<file path="config.mk">
export PLATFORM = asap7
export DESIGN_NAME = keypad_scan_controller
export DESIGN_NICKNAME = d
export VERILOG_FILES = /design/src/rtl/keypad_scan_controller.sv
export SDC_FILE = /design/constraint.sdc
export NUM_CORES = 1
export LEC_CHECK = 0
export BUFFER_PORTS_ARGS = -buffer_cell BUFx4_ASAP7_75t_R
export CAP_MARGIN = 20
export CORE_UTILIZATION = 40
export CORNER = BC
export DETAILED_ROUTE_END_ITERATION = 8
export PLACE_DENSITY = 0.59
export SKIP_LAST_GASP = 1
export SYNTH_ARGS = -nofsm -noshare
export SYNTH_HDL_FRONTEND = slang
export SYNTH_SLANG_ARGS = --single-unit
</file>
<file path="constraint.sdc">
# times in ps, capacitances in fF
create_clock -name i_clk -period 310 [get_ports i_clk]
set_input_delay 0 -clock i_clk [delete_from_list [all_inputs] [get_ports i_clk]]
set_output_delay 0 -clock i_clk [all_outputs]
set_load 2 [all_outputs]
</file>
<file path="src/rtl/keypad_scan_controller.sv">
// Keypad scan controller: scans a 4x4 active-high button matrix one column
// at a time. It debounces complete scans, picks the lowest-index new press,
// and holds it in a one-entry queue. On the next vsync falling edge the
// queued press is released as a single write strobe, so colour-storage
// writes only happen during vertical blanking.
module keypad_scan_controller #(
   parameter int SCAN_DIV       = 50000,
   parameter int DEBOUNCE_SCANS = 4
) (
   input  logic       i_clk,
   input  logic       i_rst_n,
   input  logic [3:0] i_row_in,
   output logic [3:0] o_col_out,
   input  logic       i_vsync,
   input  logic       i_clr_ovf,
   output logic [1:0] o_key_h,
   output logic [1:0] o_key_v,
   output logic       o_wr_stb,
   output logic       o_pending,
   output logic       o_overflow
);

   localparam int DW = (SCAN_DIV > 2) ? $clog2(SCAN_DIV) : 2;
   localparam int SW = (DEBOUNCE_SCANS > 1) ? $clog2(DEBOUNCE_SCANS + 1) : 1;
   localparam logic [DW-1:0] DWELL_LAST = DW'(SCAN_DIV - 1);
   localparam logic [SW-1:0] STABLE_MAX = SW'(DEBOUNCE_SCANS);

   logic [3:0]    r_row_meta;
   logic [3:0]    r_row_sync;
   logic [DW-1:0] r_dwell;
   logic [1:0]    r_col;
   logic [3:0]    r_col_out;
   logic [15:0]   r_snap;
   logic [15:0]   r_prev;
   logic [15:0]   r_deb;
   logic [SW-1:0] r_stable;
   logic          r_eval;
   logic          r_pend_vld;
   logic [1:0]    r_pend_h;
   logic [1:0]    r_pend_v;
   logic [1:0]    r_key_h;
   logic [1:0]    r_key_v;
   logic          r_wr_stb;
   logic          r_overflow;
   logic          r_vsync_prev;

   logic          w_dwell_end;
   logic [15:0]   w_snap_nxt;
   logic [SW-1:0] w_stable_nxt;
   logic          w_debounce_hit;
   logic [15:0]   w_new_press;
   logic          w_press_vld;
   logic [3:0]    w_press_idx;
   logic          w_vs_fall;
   logic          w_drain;

   assign w_dwell_end = (r_dwell == DWELL_LAST);

   // Merge the synchronized rows of the driven column into the snapshot.
   // Bit index is row*4 + column.
   always_comb begin
      w_snap_nxt = r_snap;
      case (r_col)
         2'd0:    {w_snap_nxt[12], w_snap_nxt[8], w_snap_nxt[4], w_snap_nxt[0]} = r_row_sync;
         2'd1:    {w_snap_nxt[13], w_snap_nxt[9], w_snap_nxt[5], w_snap_nxt[1]} = r_row_sync;
         2'd2:    {w_snap_nxt[14], w_snap_nxt[10], w_snap_nxt[6], w_snap_nxt[2]} = r_row_sync;
         default: {w_snap_nxt[15], w_snap_nxt[11], w_snap_nxt[7], w_snap_nxt[3]} = r_row_sync;
      endcase
   end

   // Stable-scan count for this evaluation: saturate on a repeat, restart on a change.
   always_comb begin
      w_stable_nxt = SW'(1);
      if (r_snap == r_prev) begin
         w_stable_nxt = (r_stable == STABLE_MAX) ? r_stable : r_stable + SW'(1);
      end
   end

   assign w_debounce_hit = r_eval && (w_stable_nxt == STABLE_MAX);
   assign w_new_press    = w_debounce_hit ? (r_snap & ~r_deb) : 16'h0000;
   assign w_press_vld    = |w_new_press;

   // Lowest set bit wins; the other simultaneous presses are dropped silently.
   always_comb begin
      w_press_idx = 4'd0;
      for (int i = 15; i >= 0; i--) begin
         if (w_new_press[i]) begin
            w_press_idx = 4'(i);
         end
      end
   end

   assign w_vs_fall = r_vsync_prev & ~i_vsync;
   assign w_drain   = w_vs_fall & r_pend_vld;

   // Row synchronizer, column dwell timer, column drive and snapshot capture.
   always_ff @(posedge i_clk or negedge i_rst_n) begin
      if (!i_rst_n) begin
         r_row_meta <= 4'h0;
         r_row_sync <= 4'h0;
         r_dwell    <= '0;
         r_col      <= 2'd0;
         r_col_out  <= 4'b0001;
         r_snap     <= 16'h0000;
         r_eval     <= 1'b0;
      end else begin
         r_row_meta <= i_row_in;
         r_row_sync <= r_row_meta;
         r_eval     <= w_dwell_end && (r_col == 2'd3);
         if (w_dwell_end) begin
            r_dwell   <= '0;
            r_col     <= r_col + 2'd1;
            r_col_out <= {r_col_out[2:0], r_col_out[3]};
            r_snap    <= w_snap_nxt;
         end else begin
            r_dwell   <= r_dwell + DW'(1);
         end
      end
   end

   // Debounce: update the stable count once per complete scan; commit D when it saturates.
   always_ff @(posedge i_clk or negedge i_rst_n) begin
      if (!i_rst_n) begin
         r_prev   <= 16'h0000;
         r_deb    <= 16'h0000;
         r_stable <= '0;
      end else if (r_eval) begin
         r_stable <= w_stable_nxt;
         r_prev   <= r_snap;
         if (w_stable_nxt == STABLE_MAX) begin
            r_deb <= r_snap;
         end
      end
   end

   // One-entry press queue, drained by a vsync falling edge into a strobe.
   always_ff @(posedge i_clk or negedge i_rst_n) begin
      if (!i_rst_n) begin
         r_vsync_prev <= 1'b1;
         r_wr_stb     <= 1'b0;
         r_key_h      <= 2'd0;
         r_key_v      <= 2'd0;
         r_pend_vld   <= 1'b0;
         r_pend_h     <= 2'd0;
         r_pend_v     <= 2'd0;
         r_overflow   <= 1'b0;
      end else begin
         r_vsync_prev <= i_vsync;
         r_wr_stb     <= w_drain;
         if (w_drain) begin
            r_key_h <= r_pend_h;
            r_key_v <= r_pend_v;
         end
         if (w_press_vld && (!r_pend_vld || w_drain)) begin
            r_pend_vld <= 1'b1;
            r_pend_h   <= w_press_idx[1:0];
            r_pend_v   <= w_press_idx[3:2];
         end else if (w_drain) begin
            r_pend_vld <= 1'b0;
         end
         // A drop in the same cycle as a clear request leaves the flag set.
         if (w_press_vld && r_pend_vld && !w_drain) begin
            r_overflow <= 1'b1;
         end else if (i_clr_ovf) begin
            r_overflow <= 1'b0;
         end
      end
   end

   assign o_col_out  = r_col_out;
   assign o_key_h    = r_key_h;
   assign o_key_v    = r_key_v;
   assign o_wr_stb   = r_wr_stb;
   assign o_pending  = r_pend_vld;
   assign o_overflow = r_overflow;

endmodule

</file>
== Word level (Yosys, flattened, before mapping) ==
Index checks and enable logic that the tools add are counted.

* Logic and storage cells: 79
* Output and inout bits: 11
* Input port bits: 8
* Register bits after elaboration: 94

* Eq/ne operators: 7
* Bitwise logic cells: 6
* $add $sub $neg: 3
* Muxes and demuxes: 24
* Reduce and logical (&&, ||, !) cells: 18

{| class="wikitable"
|+ Operators by type and width
! operator !! number
|-
| $mux W4 || 16
|-
| $mux W16 || 2
|-
| $add A16 B1 Y16 const B || 1
|-
| $and A16 B16 Y16 || 1
|-
| $eq A16 B16 Y1 || 1
|-
| $eq A16 B16 Y1 const B || 1
|-
| $not A16 Y16 || 1
|-
| $reduce_or A16 Y1 || 1
|-
| $reduce_and A2 Y1 || 5
|-
| $eq A3 B3 Y1 const B || 2
|-
| $mux W3 || 2
|-
| $logic_and A1 B1 Y1 || 5
|-
| $eq A2 B2 Y1 const B || 2
|-
| $mux W1 || 4
|-
| $reduce_bool A2 Y1 || 2
|-
| $add A3 B1 Y3 const B || 1
|-
| $reduce_or A3 Y1 || 1
|-
| $add A2 B1 Y2 const B || 1
|-
| $and A1 B1 Y1 || 2
|-
| $eq A2 B1 Y1 const B || 1
|-
| $logic_not A1 Y1 || 2
|-
| $logic_not A2 Y1 || 1
|-
| $not A1 Y1 || 2
|-
| $logic_or A1 B1 Y1 || 1
|}

== Longest topological paths before layout ==
Gate-level depths: netlist (run 1).

* Word-level depth: 22
* Mapped depth: 8
* Mapped depth without buffers: 7

== Least setup slack after synthesis (run 1) ==
Ideal clock, no wire load.

* Path kind: flip-flop to flip-flop
* Start: register r_dwell[0]
* End: register r_dwell[15]
* Clock period less this slack: 253.7 ps
* Arrival time: 239.0 ps
* Cell stages (with the launch flop): 8
* Setup slack: 56.3 ps
* Library setup time: 14.6 ps
* Data required time: 295.4 ps
* Buffers on the path: 0
* Cells stage by stage: DFFASRHQNx1 -> OR4x1 -> OR4x1 -> OR2x2 -> OR3x2 -> OR3x1 -> XOR2x2 -> AND2x2

* Word-level cells in the longest chain between the ends: 2
* Elaborated cells between the ends (all ways): 3
* Classes of those cells: 1 x add/sub; 1 x eq/ne; 1 x mux

{| class="wikitable"
|+ RTL lines
! what !! line !! text
|-
| start: declaration || 30 || <nowiki>logic [DW-1:0] r_dwell;</nowiki>
|-
| start signal: assignment || 116 || <nowiki>r_dwell <= r_dwell + DW'(1);</nowiki>
|-
| $add A16 B1 Y16 or $eq A16 B16 Y1 (tied branches) || 116, 57 ||
|-
| $mux W16 (*) || 110 || <nowiki>if (w_dwell_end) begin</nowiki>
|}

Every way passes the cells marked *; elsewhere a longest branch is shown, timed or not.
A chain may end at the register's enable or synchronous reset.

== Final worst setup path (run 1) ==
Ends and elaborated chain as after synthesis.

==> impl_results.md, run 1 <==
- Synth Area per Inst: 0.159 um^2
- Reg2reg path depth: 7
- TritonCTS clock tree: built
- Pre-antenna DRT Iters: 2
- Register Area: 35.6 um^2
- Count leader, synth: DFFASRHQNx1
- WP buf/inv: 0
- GPL Wtd Cong: 0.524
- Max IR drop VDD: 2.48 mV
- Xor and xnor area share after synthesis: 6.64%
- Final Power: 614 uW
- Final WL: 1.10 mm
- Synth top area cells: DFFASRHQNx1, NAND2x1, OA21x2
- H-tree depth: 3
- Synth area leader: DFFASRHQNx1
- Worst Path Max Fanout: 5
- Arrival @ worst endpoint: 303 ps
- Die Area: 219 um^2
- Slowest-stage cell, CP: DFFASRHQNx1
- Final hold vios: 0
- Final antenna-violating net count: 0
- GRT overflow: 0
- Slew @ Worst Pin: 261 ps
- Vias in the first global route: 3722
- Final Setup Violations: 0
- Longest Clk Path Bufs: 2
- Max-cap violations: 0
- Hold path cells: 5
- Tmin final: 267 ps
- Compound-Gate Fraction of Synth Area: 16.2%
- Slew Limit Fails: 0
- # rows: 47
- Startpoint types: flop
- Post-route DRC: 0
- CTS buffer count: 9
- Period utilization: 86.0%
- Unrepaired setup endpoints after global routing: false
- Later-pin clock latency in the skew report: 50 ps
- Hold crit path type: input pin to flop
- Status: finished clean
- Buffers on Ports: 18
- Synth cell types: 31
- DR iter-0 viols: 97
- Worst R2R Setup Slack: 43 ps
- Top cell type's share of synthesized area: 54.4%
- Adder-cell share of the synthesized area: 0%
- Reg power frac: 45.5%
- Main combinational cell family by area after synthesis: simple AND/OR/NAND/NOR gates
- Critical path capture point type: flop
- Clk pwr share: 46.8%
- Seq cells post-synth: 94
- Fin Clk Skew: 4.51 ps
- Slew Limit Headroom: 18.4%
- Height of the die: 14.8 um
- HPWL Detailed: 759 um
- Async SR Flop Fraction: 100%
- Mapped Area: 65.5 um^2
- Slowest stage delay, CP: 57 ps
- Fmax: 3750 MHz
- Reg clk slew, reported paths: 21 ps
- CP top delay family: simple AND/OR/NAND/NOR gates
- CTS resizes: 0
- Crit path depth: 7
- Filler instances: 821
- Nets: 568
- Total GRT Usage: 6.65%
- Setup_tns: 0 ps
- Initial Util: 40.5%
- Mapped Cells: 411
- Critical path required time: 346 ps
- Clk sinks: 94
- Proportion of layout cells with a drive suffix above 1: 31.2%
- Switching Share: 30.0%
- Psw: 184 uW
- Ys flop type: DFFASRHQNx1
- Ports: 19
- Vias per cell: 6.14
- Simple-gate share of the synthesized area: 18.0%
- Largest net degree at the start of global routing: 62
- Multi-input gate area: 26.8 um^2
- CP most frequent cell: OR4x1
- Post-DR wirelength/cell: 1.66 um
- Leak: 39.3 nW
- Die width: 14.8 um
- Root Driver: BUFx4
- Synthesis Warnings: 1
- Crit path cell chain: OR4x1 -> OR4x1 -> OR2x2 -> OR3x2 -> OR3x1 -> XOR2x2 -> AND2x2
- Final core utilization: 48.2%
- Vias: 4044
- N_diodes: 0
- Power per cell area: 7870 nW/um^2
- Int Power: 430 uW
- Combinational share of power: 7.6%
- Global-route wire length before repair: 1.82 mm
- Area growth from synthesis to layout: 19.1%
- Crit path kind: flop to flop
- Core area: 162 um^2
- Synth cell count leaders: DFFASRHQNx1, INVx1, NAND2x1
- Sequential share of the synthesized area: 54.4%
[final timing paths]
kind / startpoint / to
worst max register to register: r_dwell[0] / r_dwell[15]
worst min register to register: r_row_meta[1] / r_row_sync[1]
worst max-delay path: r_dwell[0] / r_dwell[15]
min in group asynchronous: i_rst_n / o_col_out[0]
max in group asynchronous: i_rst_n / r_dwell[4]
worst min-delay path: i_vsync / r_vsync_prev
[worst register-to-register path: cells and delay by family (launching register included)]
kind	cells	stage delay, ps
flip-flops	1	57
AND/OR/NAND/NOR	6	172
XOR/XNOR	1	25
[sequential cells by signal, indices dropped and copies added (netlist names), 2 cells and up]
name / count
r_snap: 16
o_key_h: 2
r_row_meta: 4
r_col: 2
r_row_sync: 4
r_pend_h: 2
o_col_out: 4
r_pend_v: 2
o_key_v: 2
r_dwell: 16
r_stable: 3
r_deb: 16
r_prev: 16
[routing by layer]
layer / wire length (um) / GRT usage [%] / vias up
M7: 0 / 0 / -
M6: 0 / 0 / 0
M5: 20 / 2.13 / 0
M4: 65 / 1.90 / 20
M3: 552 / 13.2 / 133
M2: 458 / 15.3 / 2335
M1: - / - / 1556
[cell type report]
type                            instances  share of cell area [%]
Clock buffer                           14                    2.17
Clock inverter                          2                   0.206
Inverter                               53                    2.97
Multi-Input combinational cell        253                    34.3
Sequential cell                        94                    45.7
Tap cell                               94                    3.51
Tie cell                               94                    5.27
Timing Repair Buffer                   55                    5.89
[through the flow]
| stage | cell area [um^2] | hold WS (ps) | setup WS, ps | std cells |
|---|---|---|---|---|
| finish | 78.0 | 3.66 | 43.4 | 659 |
| global route | 78.0 | 0.433 | 38.1 | 659 |
| CTS | 78.0 | 0.552 | 43.8 | 659 |
| detailed placement | 73.7 | 6.28 | 47.5 | 610 |
| global placement | 73.7 | 6.25 | 49.7 | 610 |
| floorplan | 69.5 | -25.8 | 56.3 | 504 |
[power by group through the flow]
stage               Combinational (mW)  Clock [mW]  Sequential [mW]
floorplan                       0.0186           0            0.288
global placement                0.0373           0            0.288
detailed placement              0.0374           0            0.288
CTS                             0.0467       0.293            0.280
global route                    0.0501       0.307            0.280
finish                          0.0468       0.288            0.280
[cell families (layout without fill, tap and decap cells)]
logic type / Yosys count / after routing
xor+xnor: 27 / 27
flops: 94 / 94
other cells: 1 / 94
simple gates: 130 / 130
compound gates: 96 / 96
buf+inv: 63 / 124
[cells in the final DEF, fill, tap and decap left out, types with 8 or more instances in the layout]
master,count
AO21x1,11
OR4x1,8
BUFx4,27
BUFx2,34
INVx1,53
AO22x1,10
AOI21x1,18
DFFASRHQNx1,94
OA21x2,43
OR3x1,12
NAND2x1,52
AND2x2,24
NOR2x1,8
TIEHIx1,94
XNOR2x2,22
AND3x1,11
[what timing repair did]
action / in CTS / in global routing
hold buffers: 33 / 0
setup buffers: 0 / 0
endpoints found under the hold margin: 70 / 0
Note: power is estimated with default switching activity, not from simulation.
==> run 2, diff against run 1 <==
--- a/config.mk
+++ b/config.mk
@@ -5,6 +5,7 @@
 export SDC_FILE = /design/constraint.sdc
 export NUM_CORES = 1
 export LEC_CHECK = 0
+export ABC_AREA = 1
 export BUFFER_PORTS_ARGS = -buffer_cell BUFx4_ASAP7_75t_R
 export CAP_MARGIN = 20
 export CORE_UTILIZATION = 40
==> run 2 against run 1 <==
Sequential cell count unchanged. Via count increased by 5.9%. Clock power decreased by 5%. Final area increased by 6.8%. Worst setup slack got worse by 30 ps. Synthesized cell count increased by 15%. Global-route usage decreased by 0.25 points. Worst hold slack improved by 1.5 ps. Critical endpoint is now r_pend_h[0]. Clock-buffer cell count decreased by 4. Total power decreased by 2.8%.
==> impl_results.md, run 2 <==
- Status: finished clean
- Pre-antenna DRT Iters: 2 (unchanged)
- Arrival @ worst endpoint: 333 ps (+30 ps)
- Worst Path Max Fanout: 12 (+7)
- Crit path cell chain: XOR2x2 -> NOR2x1 -> NAND2x1 -> NOR2x2 -> AND3x2 -> NAND2x2 -> BUFx3 -> NOR2x2 -> AO21x1 -> NOR2x1 -> NAND2x1 -> OAI21x1 -> NOR2x1 -> OAI21x1 -> NAND2x1
- Count leader, synth: DFFASRHQNx1
- Combinational share of power: 8.1% (+0.5 points)
- Async SR Flop Fraction: 100% (unchanged)
- Synth cell count leaders: DFFASRHQNx1, INVx1, NOR2x1
- Synth cell types: 32 (+3.2%)
- Sequential share of the synthesized area: 51.0% (-3.4 points)
- Proportion of layout cells with a drive suffix above 1: 23.5% (-7.7 points)
- Reg power frac: 45.8% (+0.3 points)
- Vias per cell: 5.86 (-4.5%)
- Die width: 15.2 um (+2.8%)
- Global-route wire length before repair: 1.89 mm (+3.8%)
- Mapped Area: 69.9 um^2 (+6.7%)
- Slew @ Worst Pin: 151 ps (-111 ps)
- CTS buffer count: 9 (unchanged)
- Psw: 207 uW (+12%)
- Ports: 19 (unchanged)
- Vias: 4284 (+5.9%)
- Pre-CTS setup slack: 5.10 ps (-42.4 ps)
- Critical path required time: 346 ps (about the same)
- Slew Limit Fails: 0 (unchanged)
- Tmin final: 297 ps (+30.1 ps)
- WP buf/inv: 1 (+1)
- Seq cells post-synth: 94 (unchanged)
- N_diodes: 0 (unchanged)
- TritonCTS clock tree: built
- Top cell type's share of synthesized area: 51.0% (-3.4 points)
- Clk sinks: 94 (unchanged)
- Reg clk slew, reported paths: 24 ps (+4 ps)
- Int Power: 390 uW (-9.2%)
- Max IR drop VDD: 2.44 mV (-1.4%)
- Final hold vios: 0 (unchanged)
- Fmax: 3370 MHz (-10%)
- Unrepaired setup endpoints after global routing: false
- GPL Wtd Cong: 0.526 (+0.32%)
- Slowest-stage cell, CP: DFFASRHQNx1
- Core area: 171 um^2 (+5.6%)
- Fin Clk Skew: 5.18 ps (+0.675 ps)
- Final Setup Violations: 0 (unchanged)
- WHS: 5.19 ps (+1.53 ps)
- Die Area: 231 um^2 (+5.8%)
- Height of the die: 15.2 um (+2.8%)
- Post-DR wirelength/cell: 1.57 um (-5.7%)
- Slowest stage delay, CP: 52 ps (-5 ps)
- Mapped Cells: 472 (+15%)
- Max-cap violations: 0 (unchanged)
- Later-pin clock latency in the skew report: 51 ps (about the same)
- Final antenna-violating net count: 0 (unchanged)
- Hold crit path type: input pin to asynchronous set/reset pin
- GRT overflow: 0 (unchanged)
- Most frequent cells in the layout: DFFASRHQNx1, TIEHIx1, INVx1
- PnR worst setup slack: 13.2 ps (-30.1 ps)
- Power per cell area: 7160 nW/um^2 (-9.0%)
- Setup_tns: 0 ps (unchanged)
- Period utilization: 95.7% (+9.7 points)
- Switching Share: 34.6% (+4.6 points)
- Area growth from synthesis to layout: 19.2% (about the same)
- Initial Util: 40.9% (+0.42 points)
- # rows: 48 (+2.1%)
- Synth Area per Inst: 0.148 um^2 (-7.1%)
- Post-route DRC: 0 (unchanged)
- Leak: 41.8 nW (+6.4%)
- Final WL: 1.15 mm (+4.7%)
- H-tree depth: 3 (unchanged)
- Ys flop type: DFFASRHQNx1
- Startpoint types: flop
- HPWL Detailed: 806 um (+6.2%)
- Longest Clk Path Bufs: 2 (unchanged)
- Vias in the first global route: 4109 (+10%)
- Total GRT Usage: 6.40% (-0.25 points)
- Largest net degree at the start of global routing: 74 (+19%)
- Finished Layout Cells: 731 (+11%)
- Root Driver: BUFx4
- Clk pwr share: 46.1% (-0.7 points)
- Slew Limit Headroom: 53.0% (+35 points)
- Synth area leader: DFFASRHQNx1
- DR iter-0 viols: 58 (-40%)
- CP top delay family: simple AND/OR/NAND/NOR gates
- Nets: 638 (+12%)
- Critical path capture point type: flop
- Synthesis Warnings: 1 (unchanged)
- Crit path kind: flop to flop
- Synth top area cells: DFFASRHQNx1, NOR2x1, AO21x1
- Placed cells: 678 (+11%)
- Buffers on Ports: 18 (unchanged)
[run 2: cell types whose count changed in the layout (fill, tap and decap cells not counted), moves of 11 or more]
cell / delta
AND3x1: +12
AO21x1: +57
BUFx3: +12
INVx1: +21
NAND2x1: -28
NOR2x1: +64
OA21x2: -39
OR3x1: -11
XNOR2x2: -21
XOR2x2: +18
[run 2: cells by family (layout without fill, tap and decap cells)]
kind of cell    Yosys count  count (layout)  synth area share, %
xor+xnor                 27              27                 6.28
other cells               1              94               0.0626
compound gates           99              99                 13.7
simple gates            161             162                 21.9
flops                    94              94                 51.0
buf+inv                  90             159                 7.08
[run 2: final cells by class]
| type | count | area (um^2) |
|---|---|---|
| Fill cell | 891 | 87.5 |
| Sequential cell | 94 | 35.6 |
| Multi-Input combinational cell | 288 | 29.5 |
| Timing Repair Buffer | 69 | 5.89 |
| Tie cell | 94 | 4.11 |
| Inverter | 74 | 3.24 |
| Tap cell | 96 | 2.80 |
| Clock buffer | 10 | 1.09 |
| Clock inverter | 6 | 1.02 |
[run 2: per-layer routing]
metal	vias up	global-route usage (%)	routed length, um
M7	-	0	0
M6	0	0	0
M5	0	1.97	22
M4	18	1.55	64
M3	137	13.7	605
M2	2436	13.9	455
M1	1693	-	-
[run 2: worst reg2reg max path, delay by kind of cell (launching register included)]
kind | cells | stage delay [ps]
AOI/OAI and AO/OA | 3 | 42
xor gates and xnor gates | 1 | 25
buffers and inverters | 1 | 26
DFF | 1 | 52
and+or+nand+nor | 10 | 138
[run 2: path summary, 6_finish.rpt]
kind / startpoint / endpoint / slack [ps] / cells past startpoint
min in group i_clk: i_clr_ovf / o_overflow / 6 / 6
max in group asynchronous: i_rst_n / r_snap[11] / 246 / 6
worst min register to register: r_row_meta[3] / r_row_sync[3] / 31 / 1
worst max register to register: r_prev[5] / r_pend_h[0] / 13 / 15
worst max-delay path: r_prev[5] / r_pend_h[0] / 13 / 15
worst min-delay path: i_rst_n / o_col_out[0] / 5 / 6
[run 2: what timing repair did]
action,4_1_cts,5_1_grt
setup endpoints to repair,0,3
hold buffers,35,0
setup buffers,0,1
hold endpoints to repair,87,0
[run 2: through the flow]
stage	total power [mW]	cell area (um^2)	utilization [%]
2_1_floorplan	0.301	73.9	-
3_3_place_gp	0.320	78.2	45.8
3_5_place_dp	0.321	78.2	45.8
4_1_cts	0.603	82.9	48.6
5_1_grt	0.619	83.3	48.8
6_report	0.597	83.3	48.8
[run 2: power groups by stage]
stage | Clock [mW] | Combinational (mW) | Sequential [mW]
after detailed placement | 0 | 0.0384 | 0.282
after floorplan | 0 | 0.0196 | 0.282
final | 0.275 | 0.0484 | 0.273
after global placement | 0 | 0.0382 | 0.282
after CTS | 0.281 | 0.0484 | 0.273
after global routing | 0.294 | 0.0520 | 0.273
==> run 3, diff against run 2 <==
--- a/config.mk
+++ b/config.mk
@@ -11,7 +11,6 @@
 export CORE_UTILIZATION = 40
 export CORNER = BC
 export DETAILED_ROUTE_END_ITERATION = 8
-export PLACE_DENSITY = 0.59
 export SKIP_LAST_GASP = 1
 export SYNTH_ARGS = -nofsm -noshare
 export SYNTH_HDL_FRONTEND = slang
==> run 3 against run 2 <==
Sequential cell count did not move. Final area up 0.33%. Clock-buffer cell count unchanged. Non-clock buffer count rose by 5. Register-to-register slack got worse by 3 ps.
==> impl_results.md, run 3 (same netlist as run 2, synthesis figures left out) <==
- Status: finished clean
- Final antenna-violating net count: 0 (unchanged)
- Pre-antenna DRT Iters: 4 (+2)
- Reg2reg path depth: 14 (-1)
- Post-route DRC: 0 (unchanged)
- Int Power: 398 uW (+2.1%)
- CTS buffer count: 9 (unchanged)
- Post-DR wirelength/cell: 1.50 um (-4.2%)
- # rows: 48 (unchanged)
- Buffers on Ports: 18 (unchanged)
- Combinational share of power: 8.2% (about the same)
- N_diodes: 0 (unchanged)
- Vias per cell: 5.82 (-0.71%)
- Top Usage Layer GRT: M2
- Global-route wire length before repair: 1.89 mm (-0.32%)
- Core area: 171 um^2 (unchanged)
- Die width: 15.2 um (unchanged)
- Hold path cells: 6
- GRT M4 Usage: 1.48% (-0.069 points)
- Clk pwr share: 46.5% (+0.4 points)
- PnR worst setup slack: 9.78 ps (-3.47 ps)
- M2 Use GR: 14.4% (+0.52 points)
- Vias in the first global route: 4120 (+0.27%)
- Crit path kind: flop to flop
- Fmax: 3330 MHz (-1.2%)
- Final WL: 1.11 mm (-3.7%)
- Reg clk slew, reported paths: 22 ps (-2 ps)
- Startpoint types: flop
- DR iter-0 viols: 109 (+88%)
- Final Setup Violations: 0 (unchanged)
- Initial Util: 40.9% (unchanged)
- Die Area: 231 um^2 (unchanged)
- Max-cap violations: 0 (unchanged)
- Root Driver: BUFx4
- Leak: 42.8 nW (+2.5%)
- Fin Clk Skew: 4.53 ps (-0.645 ps)
- Slew Limit Headroom: 58.5% (+5.5 points)
- WHS: 5.07 ps (-0.122 ps)
- Hold crit path type: input pin to flop
- Reg power frac: 45.2% (-0.6 points)
- Psw: 206 uW (-0.40%)
- GRT overflow: 0 (unchanged)
- Power per cell area: 7230 nW/um^2 (+0.90%)
- M3 usage: 12.9% (-0.87 points)
- Height of the die: 15.2 um (unchanged)
- Largest net degree at the start of global routing: 73 (-1.4%)
- Arrival @ worst endpoint: 337 ps (+4 ps)
- Ports: 19 (unchanged)
- Pre-CTS setup slack: 15.0 ps (+9.85 ps)
- Area growth from synthesis to layout: 19.6%
- Unrepaired setup endpoints after global routing: false
- Slew Limit Fails: 0 (unchanged)
- Period utilization: 96.8% (+1.1 points)
- Vias: 4277 (-0.16%)
- TritonCTS clock tree: built
- Setup_tns: 0 ps (unchanged)
- Max IR drop VDD: 2.47 mV (+1.2%)
- HPWL Detailed: 767 um (-4.8%)
- Worst Path Max Fanout: 22 (+10)
- Later-pin clock latency in the skew report: 51 ps (about the same)
- Most frequent cells in the layout: DFFASRHQNx1, TIEHIx1, INVx1
- Clk sinks: 94 (unchanged)
- Nets: 642 (+0.63%)
- Final hold vios: 0 (unchanged)
- Slew @ Worst Pin: 133 ps (-17.7 ps)
- CTS resizes: 0
- Longest Clk Path Bufs: 2 (unchanged)
- Total GRT Usage: 6.33% (-0.072 points)
- Critical path capture point type: flop
- Tmin final: 300 ps (+3.47 ps)
- Critical path required time: 347 ps (about the same)
- Proportion of layout cells with a drive suffix above 1: 23.8% (+0.32 points)
- GPL Wtd Cong: 0.518 (-1.5%)
- H-tree depth: 3 (unchanged)
- Switching Share: 34.1% (-0.56 points)
[run 3: area by class of cell]
cell class	instances	area, um^2
clock inverters	6	0.831
multi-input cells	287	29.2
clock buffers	10	1.15
repair buffers	74	6.58
fillers	880	87.2
inverters	74	3.24
well taps	96	2.80
flip-flops and latches	94	35.6
tie cells	94	4.11
[run 3: power groups by stage]
stage / logic (mW) / registers (mW) / clock network, mW
detailed placement: 0.0383 / 0.282 / 0
global placement: 0.0381 / 0.282 / 0
CTS: 0.0477 / 0.273 / 0.289
finish: 0.0498 / 0.273 / 0.281
floorplan: 0.0196 / 0.282 / 0
global route: 0.0535 / 0.273 / 0.302
[run 3: final timing paths]
check,startpoint,to,slack (ps)
max,r_snap[10],r_pend_h[1],10
max reg2reg,r_snap[10],r_pend_h[1],10
min,i_clr_ovf,o_overflow,5
min in group asynchronous,i_rst_n,o_pending,12
min reg2reg,r_row_meta[2],r_row_sync[2],29
max in group asynchronous,i_rst_n,r_eval,196
[run 3: metrics by stage]
step / power [mW] / area (um^2) / std cells / utilization (%)
global route: 0.629 / 83.6 / 735 / 48.9
global placement: 0.320 / 78.5 / 680 / 45.9
floorplan: 0.301 / 73.9 / 565 / -
detailed placement: 0.321 / 78.5 / 680 / 45.9
finish: 0.604 / 83.6 / 735 / 48.9
CTS: 0.610 / 82.9 / 730 / 48.6
[run 3: worst max-delay path, stage by stage (launching register included)]
cell         delay, ps
DFFASRHQNx1         52
XOR2x2              32
NOR2x2              10
NAND2x2             11
NOR2x2              12
NAND3x1             21
NOR2x2              13
BUFx6f              19
AND3x1              20
AO21x1              19
NOR3x1               9
NAND2x1             11
OAI21x1             18
AND2x2              17
AO21x2              11
[run 3: what timing repair did]
item | 4_1_cts | 5_1_grt
setup endpoints to repair | 0 | 2
hold buffers | 34 | 1
endpoints found under the hold margin | 91 | 6
setup buffers | 0 | 3
[run 3: routing by layer]
metal  wire (um)  part of all wire (%)
M4            63                   5.7
M7             0                     0
M2           454                    41
M3           564                    51
M6             0                     0
M5            24                   2.2
